`config.mk`:
```
export PLATFORM = asap7
export DESIGN_NAME = bin16_to_dec4_seq_flat
export DESIGN_NICKNAME = d
export VERILOG_FILES = /design/src/rtl/bin16_to_dec4_seq_if.sv /design/src/rtl/bin16_to_dec4_seq.sv /design/src/flat_wrapper.sv
export SDC_FILE = /design/constraint.sdc
export NUM_CORES = 1
export LEC_CHECK = 0
export ABC_CLOCK_PERIOD_IN_PS = 280
export BUFFER_PORTS_ARGS = -buffer_cell BUFx2_ASAP7_75t_R
export CORE_MARGIN = 1
export CORE_UTILIZATION = 55
export CORNER = BC
export DETAILED_ROUTE_END_ITERATION = 16
export PLACE_DENSITY = 0.78
export SLEW_MARGIN = 20
export SYNTH_ARGS = -nofsm -noshare
export SYNTH_HDL_FRONTEND = slang
export SYNTH_SLANG_ARGS = --single-unit
```
`constraint.sdc`:
```
# times in ps, capacitances in fF
create_clock -name clk -period 280 [get_ports clk]
set_input_delay 28 -clock clk [delete_from_list [all_inputs] [get_ports clk]]
set_output_delay 28 -clock clk [all_outputs]
set_load 10 [all_outputs]
```
`src/rtl/bin16_to_dec4_seq_if.sv`:
```
// Handshake and data bundle between the period/frequency meter (master)
// and the binary-to-BCD converter (slave).
//
// Handshake: the master raises start together with a valid bin; the slave
// accepts them on the first rising clk edge where it is idle (busy=0).
// start while busy=1 is dropped, not queued.
// done is a one-cycle pulse. While done is high, dec/ovf/blank hold the new
// result, and they stay stable until the next done pulse.
// fsm_state mirrors the converter FSM for checkers: 0=IDLE, 1=SHIFT, 2=DONE.
interface bin16_to_dec4_seq_if #(
  parameter int BIN_W = 16
);
  logic             start;
  logic [BIN_W-1:0] bin;
  logic             busy;
  logic             done;
  logic [15:0]      dec;
  logic             ovf;
  logic [3:0]       blank;
  logic [1:0]       fsm_state;

  modport master (
    output start, bin,
    input  busy, done, dec, ovf, blank, fsm_state
  );

  modport slave (
    input  start, bin,
    output busy, done, dec, ovf, blank, fsm_state
  );
endinterface

```
`src/rtl/bin16_to_dec4_seq.sv`:
```
// Sequential binary-to-BCD converter (shift-add-3, one input bit per clock).
// Values above 9999 are flagged in ovf and the display saturates to 9999.
// Optional macro B2D_BLANK_EN registers a leading-zero blank mask on the
// DONE edge; without it, blank is tied to zero and no extra logic is built.
module bin16_to_dec4_seq #(
  parameter int BIN_W = 16
) (
  input logic                      clk,
  input logic                      rst_n,
  bin16_to_dec4_seq_if.slave       bus
);

  localparam int SR_W = BIN_W + 16;
  localparam logic [BIN_W-1:0] MAX_DEC  = BIN_W'(9999);
  localparam logic [4:0]       LAST_CNT = 5'(BIN_W - 1);

  typedef enum logic [1:0] {
    S_IDLE  = 2'd0,
    S_SHIFT = 2'd1,
    S_DONE  = 2'd2
  } state_t;

  state_t          state;
  state_t          state_nxt;
  logic [SR_W-1:0] sr;
  logic [SR_W-1:0] sr_shifted;
  logic [15:0]     bcd_adj;
  logic [15:0]     bcd_res;
  logic [4:0]      cnt;
  logic            ov_pend;
  logic            load;
  logic            shift_en;
  logic            finish;

  // State register.
  always_ff @(posedge clk or negedge rst_n) begin
    if (!rst_n) state <= S_IDLE;
    else        state <= state_nxt;
  end

  // Next-state logic: IDLE -> SHIFT on start, BIN_W shifts, one DONE cycle.
  always_comb begin
    state_nxt = state;
    case (state)
      S_IDLE:  if (bus.start) state_nxt = S_SHIFT;
      S_SHIFT: if (cnt == LAST_CNT) state_nxt = S_DONE;
      S_DONE:  state_nxt = S_IDLE;
      default: state_nxt = S_IDLE;
    endcase
  end

  // Output/strobe decode from the current state.
  always_comb begin
    load      = (state == S_IDLE) && bus.start;
    shift_en  = (state == S_SHIFT);
    finish    = (state == S_DONE);
    bus.busy  = (state != S_IDLE);
  end

  assign bus.fsm_state = state;

  // Add 3 to every BCD nibble >= 5, then shift the whole register left.
  always_comb begin
    bcd_adj = sr[SR_W-1 -: 16];
    for (int i = 0; i < 4; i++) begin
      if (bcd_adj[i*4 +: 4] >= 4'd5) bcd_adj[i*4 +: 4] = bcd_adj[i*4 +: 4] + 4'd3;
    end
    sr_shifted = {bcd_adj[14:0], sr[BIN_W-1:0], 1'b0};
  end

  assign bcd_res = sr[SR_W-1 -: 16];

  // Shift register, bit counter and pending-overflow flag.
  always_ff @(posedge clk or negedge rst_n) begin
    if (!rst_n) begin
      sr      <= '0;
      cnt     <= '0;
      ov_pend <= 1'b0;
    end else if (load) begin
      sr      <= {16'h0000, bus.bin};
      cnt     <= '0;
      ov_pend <= (bus.bin > MAX_DEC);
    end else if (shift_en) begin
      sr      <= sr_shifted;
      cnt     <= cnt + 5'd1;
    end
  end

  // Result registers: updated only on the DONE edge, done pulses once.
  always_ff @(posedge clk or negedge rst_n) begin
    if (!rst_n) begin
      bus.done <= 1'b0;
      bus.dec  <= 16'h0000;
      bus.ovf  <= 1'b0;
    end else begin
      bus.done <= finish;
      if (finish) begin
        bus.dec <= ov_pend ? 16'h9999 : bcd_res;
        bus.ovf <= ov_pend;
      end
    end
  end

`ifdef B2D_BLANK_EN
  logic [3:0] blank_r;

  // Leading-zero mask; units never blanked, saturated results never blanked.
  always_ff @(posedge clk or negedge rst_n) begin
    if (!rst_n) begin
      blank_r <= 4'b0000;
    end else if (finish) begin
      if (ov_pend) begin
        blank_r <= 4'b0000;
      end else begin
        blank_r[3] <= (bcd_res[15:12] == 4'd0);
        blank_r[2] <= (bcd_res[15:12] == 4'd0) && (bcd_res[11:8] == 4'd0);
        blank_r[1] <= (bcd_res[15:12] == 4'd0) && (bcd_res[11:8] == 4'd0) &&
                      (bcd_res[7:4] == 4'd0);
        blank_r[0] <= 1'b0;
      end
    end
  end

  assign bus.blank = blank_r;
`else
  assign bus.blank = 4'b0000;
`endif

endmodule

```
`src/flat_wrapper.sv`:
```
// flat-port wrapper written by rule: the top's interface ports become plain ports
module bin16_to_dec4_seq_flat 
#(
  parameter int BIN_W = 16
)
  (clk, rst_n, bus_start, bus_bin, bus_busy, bus_done, bus_dec, bus_ovf, bus_blank, bus_fsm_state);
  bin16_to_dec4_seq_if #(.BIN_W(BIN_W)) bus_i ();
  input logic clk;
  input logic rst_n;
  input wire logic [$bits(bus_i.start)-1:0] bus_start;
  input wire logic [$bits(bus_i.bin)-1:0] bus_bin;
  output wire logic [$bits(bus_i.busy)-1:0] bus_busy;
  output wire logic [$bits(bus_i.done)-1:0] bus_done;
  output wire logic [$bits(bus_i.dec)-1:0] bus_dec;
  output wire logic [$bits(bus_i.ovf)-1:0] bus_ovf;
  output wire logic [$bits(bus_i.blank)-1:0] bus_blank;
  output wire logic [$bits(bus_i.fsm_state)-1:0] bus_fsm_state;
  assign bus_i.start = bus_start;
  assign bus_i.bin = bus_bin;
  assign bus_busy = bus_i.busy;
  assign bus_done = bus_i.done;
  assign bus_dec = bus_i.dec;
  assign bus_ovf = bus_i.ovf;
  assign bus_blank = bus_i.blank;
  assign bus_fsm_state = bus_i.fsm_state;
  bin16_to_dec4_seq #(.BIN_W(BIN_W)) u_core (.clk(clk), .rst_n(rst_n), .bus(bus_i));
endmodule
```
Word level (Yosys, flattened, before mapping). Cells that the tools add are included.

Add/subtract/negate cells: 5. Magnitude comparators: 5. Equal/unequal tests: 5. Muxes and demuxes: 12. Reduce and logical (&&, ||, !) cells: 5.

Operators by type and width (number): 32-bit two-way mux (2); 4-bit by 3-bit greater-or-equal comparator with 1-bit output (second input constant) (4); 16-bit by 14-bit > comparator with 1-bit output (second input constant) (1); 16-bit two-way mux (1); 4-bit by 2-bit adder with 4-bit output (second input constant) (3); 4-bit two-way mux (3); 5-bit two-way mux (2); 5-bit by 1-bit adder with 5-bit output (second input constant) (1); 5-bit by 4-bit equality test with 1-bit output (second input constant) (1); 2-bit two-way mux (2); 2-bit != test (second input constant) (2); 2-bit one-hot mux with 2 select lines (1); 2-bit nonzero test (2); 3-bit by 2-bit adder with 3-bit output (second input constant) (1); 3-bit two-way mux (1); 2-bit by 1-bit equality test with 1-bit output (second input constant) (1); 2-bit equality test (second input constant) (1); 2-bit logical NOT (1); 2-bit AND reduction (1); 1-bit logical AND (1).

Flip-flop bits (word level): 58. Word-level logic and storage cells: 39.

Longest topological paths before layout. Gate-level depths: netlist (run 1).

Depth after elaboration: 4. Depth in mapped cells: 7. Mapped depth without buffers: 5.

Least setup slack after synthesis (run 1). Ideal clock, no wire load.

Path type: register to register. From: register u_core.state[0] (netlist: u_core.bus.fsm_state[0]). To: register u_core.cnt[1]. Library setup time: 14.7 ps. Arrival time: 151.3 ps. Data required time: 265.3 ps. Path slack: 114.0 ps. Stages on the path, launching flop included: 6. Clock period less this slack: 166.0 ps. Path through: DFFASRHQNx1 INVx3 NAND2x1 BUFx3 OAI21x1 OA21x2.

Longest elaborated chain between the ends: 3. Elaborated cells between the ends (all ways): 5. Classes of those cells: 1 x eq/ne; 1 x mux; 3 x reduce/logical.

Ends and longest elaborated chain: from (decl) (RTL line bin16_to_dec4_seq.sv:23) `state_t state;`; from (signal assigned) (RTL line bin16_to_dec4_seq.sv:38) `else state <= state_nxt;`; 2-bit logical NOT (RTL line bin16_to_dec4_seq.sv:54) `load = (state == S_IDLE) && bus.start;`; 1-bit logical AND (RTL line bin16_to_dec4_seq.sv:54); 5-bit two-way mux or 2-bit nonzero test (tied branches); to (signal assigned) (RTL line bin16_to_dec4_seq.sv:85) `cnt <= cnt + 5'd1;`; to (decl) (RTL line bin16_to_dec4_seq.sv:29) `logic [4:0] cnt;`.

Several ways; a longest one is shown, not always the timed one. A chain may end at the register's enable or synchronous reset.

Final worst setup path (run 1).
From: register u_core.state[1] (netlist: u_core.bus.fsm_state[1]). To: output bus_busy.

Longest elaborated chain between the ends: 1.

Ends and longest elaborated chain: 2-bit nonzero test (RTL line bin16_to_dec4_seq.sv:57) `bus.busy = (state != S_IDLE);`; to (decl) (RTL line flat_wrapper.sv:12) `output wire logic [$bits(bus_i.busy)-1:0] bus_busy;`.

No other way between the ends.

==> summary.txt, run 1 <==
Status
  • Outcome: finished, final reports clean

STA
  • Final setup fails: 0
  • Worst Tran Pin Value: 193 ps
  • Tmin final: roughly 230 ps
  • Final worst setup slack: 47.5 ps
  • Peak Freq: roughly 4300 MHz
  • Setup TNS: 0 ps
  • Unrepaired setup endpoints after global routing: no
  • Final Max Tran Viols: 0
  • Final period util: 0.830
  • Final hold vios: 0
  • Final Skew: approximately 3.4 ps
  • Rel. slew slack: 0.398

Synthesis
  • Yosys warning count: 1
  • Share of flip-flops with an asynchronous set or reset: 1.00
  • Synth Flop Type: DFFASRHQNx1
  • Cell count after synthesis: just under 300
  • Cell area after synthesis: 42.8 sq um
  • Seq/Total Area, Yosys: 0.514
  • Avg Inst Size Synth: between 0.1 and 0.15 sq um
  • Register bit total from synthesis: between 50 and 60
  • Synth cell types: 31

Clock tree
  • Htree depth: 3
  • Clk slew on worst S/H paths: 23 ps
  • Max Root-Sink Buffers: 2
  • CTS tree: built
  • Clock Latency Late Sink: about 45 ps
  • CTS resizes: 0
  • CTS Root Buffer Type: BUFx2
  • # clock sinks: 58
  • Total CTS buffers: 9

GRT
  • Vias in the first global route: between 2000 and 3000
  • GRT Total Usage: 0.0821
  • First-pass GRT wire length: ~1200 um
  • Grt ovf: 0
  • Largest net degree at the start of global routing: 59

Floorplanning
  • Die Height: 10.8 um
  • Starting Density: 0.566
  • I/O pin total: 44
  • FP Rows: 32
  • Die span in x: 10.8 um
  • Core area: 75.6 sq um
  • Full die area: between 100 and 150 sq um

Drt
  • Drt pass-1 iters: 3
  • DR WL M4: about 96 um
  • Post-DRT Antenna Nets: 0
  • Final WL: 745 um
  • DR vias/cell: ~6.6
  • Drt drc: 0
  • Initial DRC count: 77
  • Drt wl/cell: around 1.7 um
  • M2 WL: 253 um
  • M3 routed WL: 368 um
  • Via count: just under 3000

Flow run
  • Max Cap Viol: 0

Place
  • Area after DPL: ~48 sq um
  • Post-place setup slack: 76.3 ps
  • RePlAce Congestion: 0.528
  • Detailed Place HPWL: ~530 um
  • IO buf count: 39

Finish
  • Commonest cells after routing, fill and taps aside: DFFASRHQNx1 (58), TIEHIx1 (58), BUFx2 (50)
  • NumNets Final: between 300 and 400
  • Design Area, Final: 49.7 sq um
  • N_diodes: 0
  • Layout area overhead: 16.1%
  • Finished Core Util: 0.657
  • Layout cell share with drive strength beyond 1: 0.222

Power
  • Peak supply drop: 0.00702 V
  • Cell Pwr Density: 30600 nW/um^2
  • Leak: 0.0209 uW

Setup path
  • Largest stage delay on the critical path: 78 ps
  • Crit Path Class: flop to output port
  • Critical Path AT: about 200 ps
  • Slowest CP cell: DFFASRHQNx1
  • Worst-path cell chain: BUFx3 -> NAND2x1 -> BUFx2
  • CP startpoint kind: flop
  • CP max FO: 16
  • Required @ worst endpoint: 252 ps
  • CP Capture Type: output port

Hold path
  • Worst min path class: input pin to flop
-- layout make-up --
| type | count | area (sq um) |
|---|---|---|
| fill | 425 | 25.9 |
| sequential | 58 | 22.0 |
| multi-input combinational | 156 | 16.0 |
| timing repair buffer | 43 | 3.24 |
| tie | 62 | 2.71 |
| inverter | 48 | 2.23 |
| tap | 64 | 1.87 |
| clock buffer | 13 | 1.37 |
| clock inverter | 3 | 0.233 |
-- state kept, by name, indices dropped and copies added, names as in the netlist --
register,cells
u_core.sr,32
u_core.cnt,5
u_core.bus.fsm_state,2
u_core.bus.done,1
u_core.ov_pend,1
u_core.bus.ovf,1
u_core.bus.dec,16
-- cell families (layout without fill, tap and decap cells) --
family,Yosys count,in the layout,synth area share
buf+inv,76,107,0.109
other cells,2,62,0.00204
simple gates,57,57,0.123
compound gates,96,96,0.240
flops,58,58,0.514
xor+xnor,3,3,0.0112
-- cell usage after synthesis, types with 2 or more instances --
cell	number	area (sq um)
BUFx6f	2	0.292
AOI21x1	8	0.933
BUFx3	4	0.350
AO32x1	19	2.22
OR3x1	12	1.05
NOR2x1	7	0.612
BUFx2	21	1.53
OR2x2	2	0.175
DFFASRHQNx1	58	22.0
AND4x1	5	0.510
XNOR2x2	3	0.481
AND3x1	14	1.22
OAI22x1	8	1.17
OA211x2	4	0.467
OAI21x1	11	1.28
OA21x2	10	1.02
NAND2x1	12	1.05
INVx4	2	0.175
INVx1	44	1.92
AO21x1	35	3.06
-- through the flow --
| stage | instances | power [uW] | hold slack (ps) |
|---|---|---|---|
| 2_1_floorplan | 352 | 1220 | 11.1 |
| 3_3_place_gp | 430 | 1280 | 38.1 |
| 3_5_place_dp | 430 | 1290 | 38.5 |
| 4_1_cts | 447 | 1520 | 3.74 |
| 5_1_grt | 447 | 1570 | 0.969 |
| 6_report | 447 | 1520 | 4.42 |
-- final timing paths --
| path | slack, ps | to | from | cells past startpoint |
|---|---|---|---|---|
| min in group asynchronous | 18 | u_core.cnt[0] | rst_n | 1 |
| max reg2reg | 70 | u_core.cnt[1] | u_core.bus.fsm_state[0] | 5 |
| max | 47 | bus_busy | u_core.bus.fsm_state[1] | 3 |
| min reg2reg | 37 | u_core.sr[16] | u_core.sr[15] | 1 |
| max in group asynchronous | 224 | u_core.bus.dec[13] | rst_n | 1 |
| min | 4 | u_core.sr[1] | bus_bin[1] | 3 |
-- timing repair --
item / in CTS / in global routing
endpoints found under the hold margin: 1 / 0
setup buffers: 0 / 0
hold buffers: 1 / 0
-- critical path, delay by kind of cell, from the launching register on --
kind / cells / cell delay (ps)
buffers and inverters: 2 / 64
flip-flops: 1 / 78
AND/OR/NAND/NOR: 1 / 13
-- metal layers --
metal | global-route usage | up-vias | share of wire
M7 | 0 | - | 0
M4 | 0.0335 | 35 | 0.13
M6 | 0 | 0 | 0
M1 | - | 1100 | -
M2 | 0.182 | 1593 | 0.34
M3 | 0.159 | 218 | 0.49
M5 | 0.0293 | 0 | 0.036
-- where the power goes --
part	internal [uW]	switching (uW)	leakage, uW	total (uW)
clock	117	117	0.00121	234
combinational	304	404	0.0134	708
sequential	439	139	0.00632	578
total	860	660	0.0209	1520
No activity file was read; power rests on OpenSTA's default activity.
==> inputs of run 2 (changes only) <==
- ABC_CLOCK_PERIOD_IN_PS: 280 -> 199
- CORE_UTILIZATION: 55 -> 52
- PLACE_DENSITY: 0.78 -> 0.77
- clock period: 280 -> 199 ps (I/O delays scaled with it)
==> summary.txt, run 2 (synthesized netlist as in run 1, its figures left out) <==
Finish
  • Largest regs: u_core.sr x32, u_core.bus.dec x16, u_core.cnt x5
  • Post-Layout Cell Count: 475
  • Layout cell share with drive strength beyond 1: 0.271
  • Commonest non-fill, non-tap cell in the layout: BUFx2
  • FILL cells: ~430
  • Finished Core Util: 0.646
  • Layout area overhead: 21.4%
  • NumNets Final: 424
  • Max reg flops: 32
  • Largest Register: u_core.sr
  • Commonest cells after routing, fill and taps aside: BUFx2 (69), DFFASRHQNx1 (58), TIEHIx1 (58)
  • N_diodes: 0

Clock tree
  • Htree depth: 3
  • Max Root-Sink Buffers: 2
  • CTS tree: built
  • CTS Root Buffer Type: BUFx2
  • Total CTS buffers: 9
  • Clk slew on worst S/H paths: 22 ps
  • CTS resizes: 0
  • Clock Latency Late Sink: roughly 44 ps
  • # clock sinks: 58

STA
  • Final Max Tran Viols: 0
  • Final Skew: 3.18 ps
  • Worst Tran Pin Value: ~140 ps
  • Final setup fails: 0
  • Setup TNS: 0 ps
  • Final hold vios: 0
  • Rel. slew slack: 0.556
  • Unrepaired setup endpoints after global routing: no
  • Final period util: 0.956
  • Tmin final: 190 ps
  • Peak Freq: 5260 MHz

Place
  • Detailed Place HPWL: 538 um
  • IO buf count: 39
  • RePlAce Congestion: between 0.5 and 0.6
  • Dpl cells: 439

Floorplanning
  • FP Rows: 33
  • I/O pin total: 44
  • Starting Density: 0.532
  • Core area: 80.4 sq um
  • Die span in x: roughly 11 um
  • Full die area: 123 sq um
  • Die Height: 11.1 um

Setup path
  • Largest stage delay on the critical path: 60 ps
  • CP max FO: 9
  • Crit Path Class: flop to output port
  • CP Capture Type: output port
  • Critical Path AT: about 170 ps
  • Required @ worst endpoint: around 180 ps
  • CP startpoint kind: flop
  • Slowest CP cell: DFFASRHQNx1
  • CP bufs+invs: 2
  • Worst-path cell chain: BUFx3 -> NAND2x1 -> BUFx2
  • Delay-heaviest family, CP: flip-flops

Power
  • Cell Pwr Density: 42300 nW/um^2
  • Reg power frac: 0.360
  • Sw frac: 0.419
  • Leak: between 0.02 and 0.025 uW
  • Internal power: between 1000 and 1500 uW
  • Logic pwr share: 0.473
  • Clock share of power: 0.167
  • Switch Pwr: 920 uW
  • Peak supply drop: 0.00903 V

Flow run
  • Max Cap Viol: 0

Drt
  • Post-DRT Antenna Nets: 0
  • Via count: 3053
  • DR vias/cell: 6.43
  • Drt drc: 0
  • Initial DRC count: 49
  • Drt pass-1 iters: 4
  • Final WL: 759 um
  • Drt wl/cell: 1.60 um

GRT
  • Grt ovf: 0
  • Vias in the first global route: 2911
  • Largest net degree at the start of global routing: 29
  • GRT Total Usage: 0.0799
  • First-pass GRT wire length: around 1300 um

Status
  • Outcome: finished, final reports clean

Hold path
  • Worst min path class: input pin to flop
[run 2: cell type report]
type	instances	area (sq um)	share of cell area
Sequential cell	58	22.0	0.423
Multi-Input combinational cell	156	16.0	0.309
Tie cell	62	2.71	0.0522
Tap cell	66	1.92	0.0371
Inverter	48	2.23	0.0430
Timing Repair Buffer	70	5.26	0.101
Clock buffer	15	1.78	0.0343
[run 2: metal layers]
layer,vias to the layer above,wire (um),GRT usage
M1,1153,-,-
M2,1666,278,0.178
M3,200,382,0.162
M4,34,73,0.0240
M5,0,24,0.0283
M6,0,0,0
M7,-,0,0
[run 2: worst paths after layout]
path                                         startpoint                 to  slack, ps  cells after the start
worst max-delay path            u_core.bus.fsm_state[1]           bus_busy          9                      3
worst min-delay path                         bus_bin[2]       u_core.sr[2]          9                      4
max in group asynchronous                         rst_n  u_core.bus.dec[4]        130                      4
worst min register to register            u_core.sr[15]      u_core.sr[16]         37                      1
min in group asynchronous                         rst_n      u_core.sr[31]         11                      3
worst max register to register  u_core.bus.fsm_state[1]      u_core.sr[30]         10                      4
[run 2: tightest hold or removal path, stage by stage]
cell	delay [ps]
BUFx2	10
BUFx2	12
AO32x1	13
AO21x1	13
[run 2: power by group through the flow]
stage | registers, uW | clock network, uW | logic [uW]
floorplan | 733 | 0 | 982
global placement | 800 | 0 | 1020
detailed placement | 806 | 0 | 1020
CTS | 793 | 369 | 1040
global route | 803 | 383 | 1080
finish | 791 | 366 | 1040
[run 2: per-stage QoR]
stage	setup slack, ps	total power, uW	hold WS [ps]	cell area (sq um)
floorplan	33.0	1720	3.00	45.4
global placement	22.4	1820	35.4	48.6
detailed placement	20.5	1830	35.6	48.6
CTS	0.759	2200	0.461	51.8
global route	2.90	2270	6.43	51.9
finish	8.77	2200	9.45	51.9
[run 2: repair_timing]
item,CTS,global route
setup endpoints to repair,0,1
setup buffers,0,1
hold buffers,19,1
endpoints found under the hold margin,42,4
==> inputs of run 3 (changes only) <==
- REMOVE_ABC_BUFFERS: default -> 1
- SKIP_CTS_REPAIR_TIMING: default -> 1
==> summary.txt, run 3 (synthesized netlist as in run 1, its figures left out) <==
Drt
  • Drt wl/cell: 1.58 um
  • Post-DRT Antenna Nets: 0
  • Via count: 2969
  • DR vias/cell: ~6.3
  • Initial DRC count: 93
  • Drt pass-1 iters: 4
  • Final WL: 750 um
  • Drt drc: 0

Flow run
  • Max Cap Viol: 0

Place
  • IO buf count: 39
  • Post-place setup slack: 19.2 ps
  • Detailed Place HPWL: 514 um
  • RePlAce Congestion: around 0.54

Floorplanning
  • I/O pin total: 44
  • Die Height: 11.1 um
  • Core area: 80.4 sq um
  • Full die area: roughly 120 sq um
  • FP Rows: 33
  • Starting Density: 0.532
  • Die span in x: 11.1 um

Setup path
  • CP startpoint kind: flop
  • Worst reg2reg path depth: 3
  • Reg2reg end: u_core.sr[26]
  • CP Capture Type: output port
  • Worst reg2reg path startpoint: u_core.bus.fsm_state[1]
  • Critical Path AT: 168 ps
  • R2r setup slk: ~14 ps
  • Crit Path Class: flop to output port
  • Required @ worst endpoint: 179 ps
  • CP max FO: 23

Power
  • Leak: 0.0226 uW
  • Peak supply drop: 0.0104 V
  • Cell Pwr Density: roughly 42000 nW/um^2

Clock tree
  • Htree depth: 3
  • Clk slew on worst S/H paths: 21 ps
  • CTS Root Buffer Type: BUFx2
  • CTS tree: built
  • Max Root-Sink Buffers: 2
  • Total CTS buffers: 9
  • # clock sinks: 58
  • Clock Latency Late Sink: 44 ps

STA
  • Final hold vios: 4
  • Hold_ws: -4.73 ps
  • Tmin final: about 190 ps
  • Final setup fails: 0
  • Final Max Tran Viols: 0
  • Rel. slew slack: 0.682
  • Final period util: 0.947
  • Worst Tran Pin Value: a little over 100 ps
  • Unrepaired setup endpoints after global routing: no
  • Final Skew: 3.36 ps
  • Final worst setup slack: 10.6 ps
  • Peak Freq: 5310 MHz
  • Setup TNS: 0 ps

GRT
  • Vias in the first global route: 2693
  • Top Usage Layer GRT: M2
  • Global-route M3 utilization: 0.147
  • Grt ovf: 0
  • GRT M2 Usage: 0.179
  • GRT Total Usage: 0.0765
  • M4 Usage GRT: 0.0309
  • Largest net degree at the start of global routing: about 60
  • First-pass GRT wire length: 1230 um

Finish
  • NumNets Final: ~420
  • Commonest non-fill, non-tap cell in the layout: BUFx2
  • N_diodes: 0
  • FF+latch area: 22.0 sq um
  • Max reg flops: 32
  • FILL cells: 446
  • Layout cell share with drive strength beyond 1: 0.270
  • Layout area overhead: 21.1%
  • Largest Register: u_core.sr
  • Largest regs: u_core.sr x32, u_core.bus.dec x16, u_core.cnt x5
  • Commonest cells after routing, fill and taps aside: BUFx2 (66), DFFASRHQNx1 (58), TIEHIx1 (58)
  • Area occupied by multi-input gates: between 15 and 20 sq um

Hold path
  • Worst min path class: input pin to asynchronous set/reset pin

Status
  • Failing checks: negative hold slack
  • Outcome: finished, violations left
[run 3: changes by cell type in the layout (fill, tap and decap cells not counted)]
cell    delta
BUFx12     -3
BUFx2      -3
BUFx3      -1
BUFx6f     +3
BUFx8      +2
INVx4      +1
[run 3: worst max-delay path by stage]
stage	start	end	slack, ps	cells after the start
6_report	u_core.bus.fsm_state[0]	bus_fsm_state[0]	11	3
2_1_floorplan	u_core.bus.fsm_state[1]	u_core.bus.dec[0]	-28	5
4_1_cts	u_core.bus.fsm_state[0]	bus_fsm_state[0]	-8	3
3_5_place_dp	u_core.bus.fsm_state[0]	u_core.sr[28]	19	4
3_3_place_gp	u_core.bus.fsm_state[0]	u_core.cnt[1]	22	5
5_1_grt	u_core.bus.fsm_state[0]	bus_fsm_state[0]	5	3
[run 3: final cells by class]
cell class | count | share of cell area
Multi-Input combinational cell | 156 | 0.310
Timing Repair Buffer | 69 | 0.104
Tie cell | 62 | 0.0524
Sequential cell | 58 | 0.424
Inverter | 48 | 0.0431
Clock inverter | 1 | 0.00169
Tap cell | 66 | 0.0372
Clock buffer | 14 | 0.0276
[run 3: stage by stage]
step	util	instance area [sq um]	power (uW)	std cells
global route	0.645	51.8	2230	474
floorplan	-	43.0	1650	324
finish	0.645	51.8	2160	474
CTS	0.626	50.3	2140	454
detailed placement	0.607	48.8	1840	439
global placement	0.607	48.8	1820	439
[run 3: critical path, stage by stage, from the launching register on]
cell	delay, ps
DFFASRHQNx1	54
INVx3	12
BUFx3	26
BUFx3	27
[run 3: layer usage]
metal  share of wire  wire (um)  vias to the layer above
M1                 -          -                     1151
M2              0.36        270                     1586
M3              0.50        374                      213
M4              0.12         89                       19
M5             0.020         15                        0
M6                 0          0                        0
M7                 0          0                        -
[run 3: where the power goes]
group          internal [uW]  leakage (uW)  switching (uW)  total, uW
registers                617       0.00632             175        792
logic                    461        0.0152             595       1060
clock network            159       0.00111             154        313
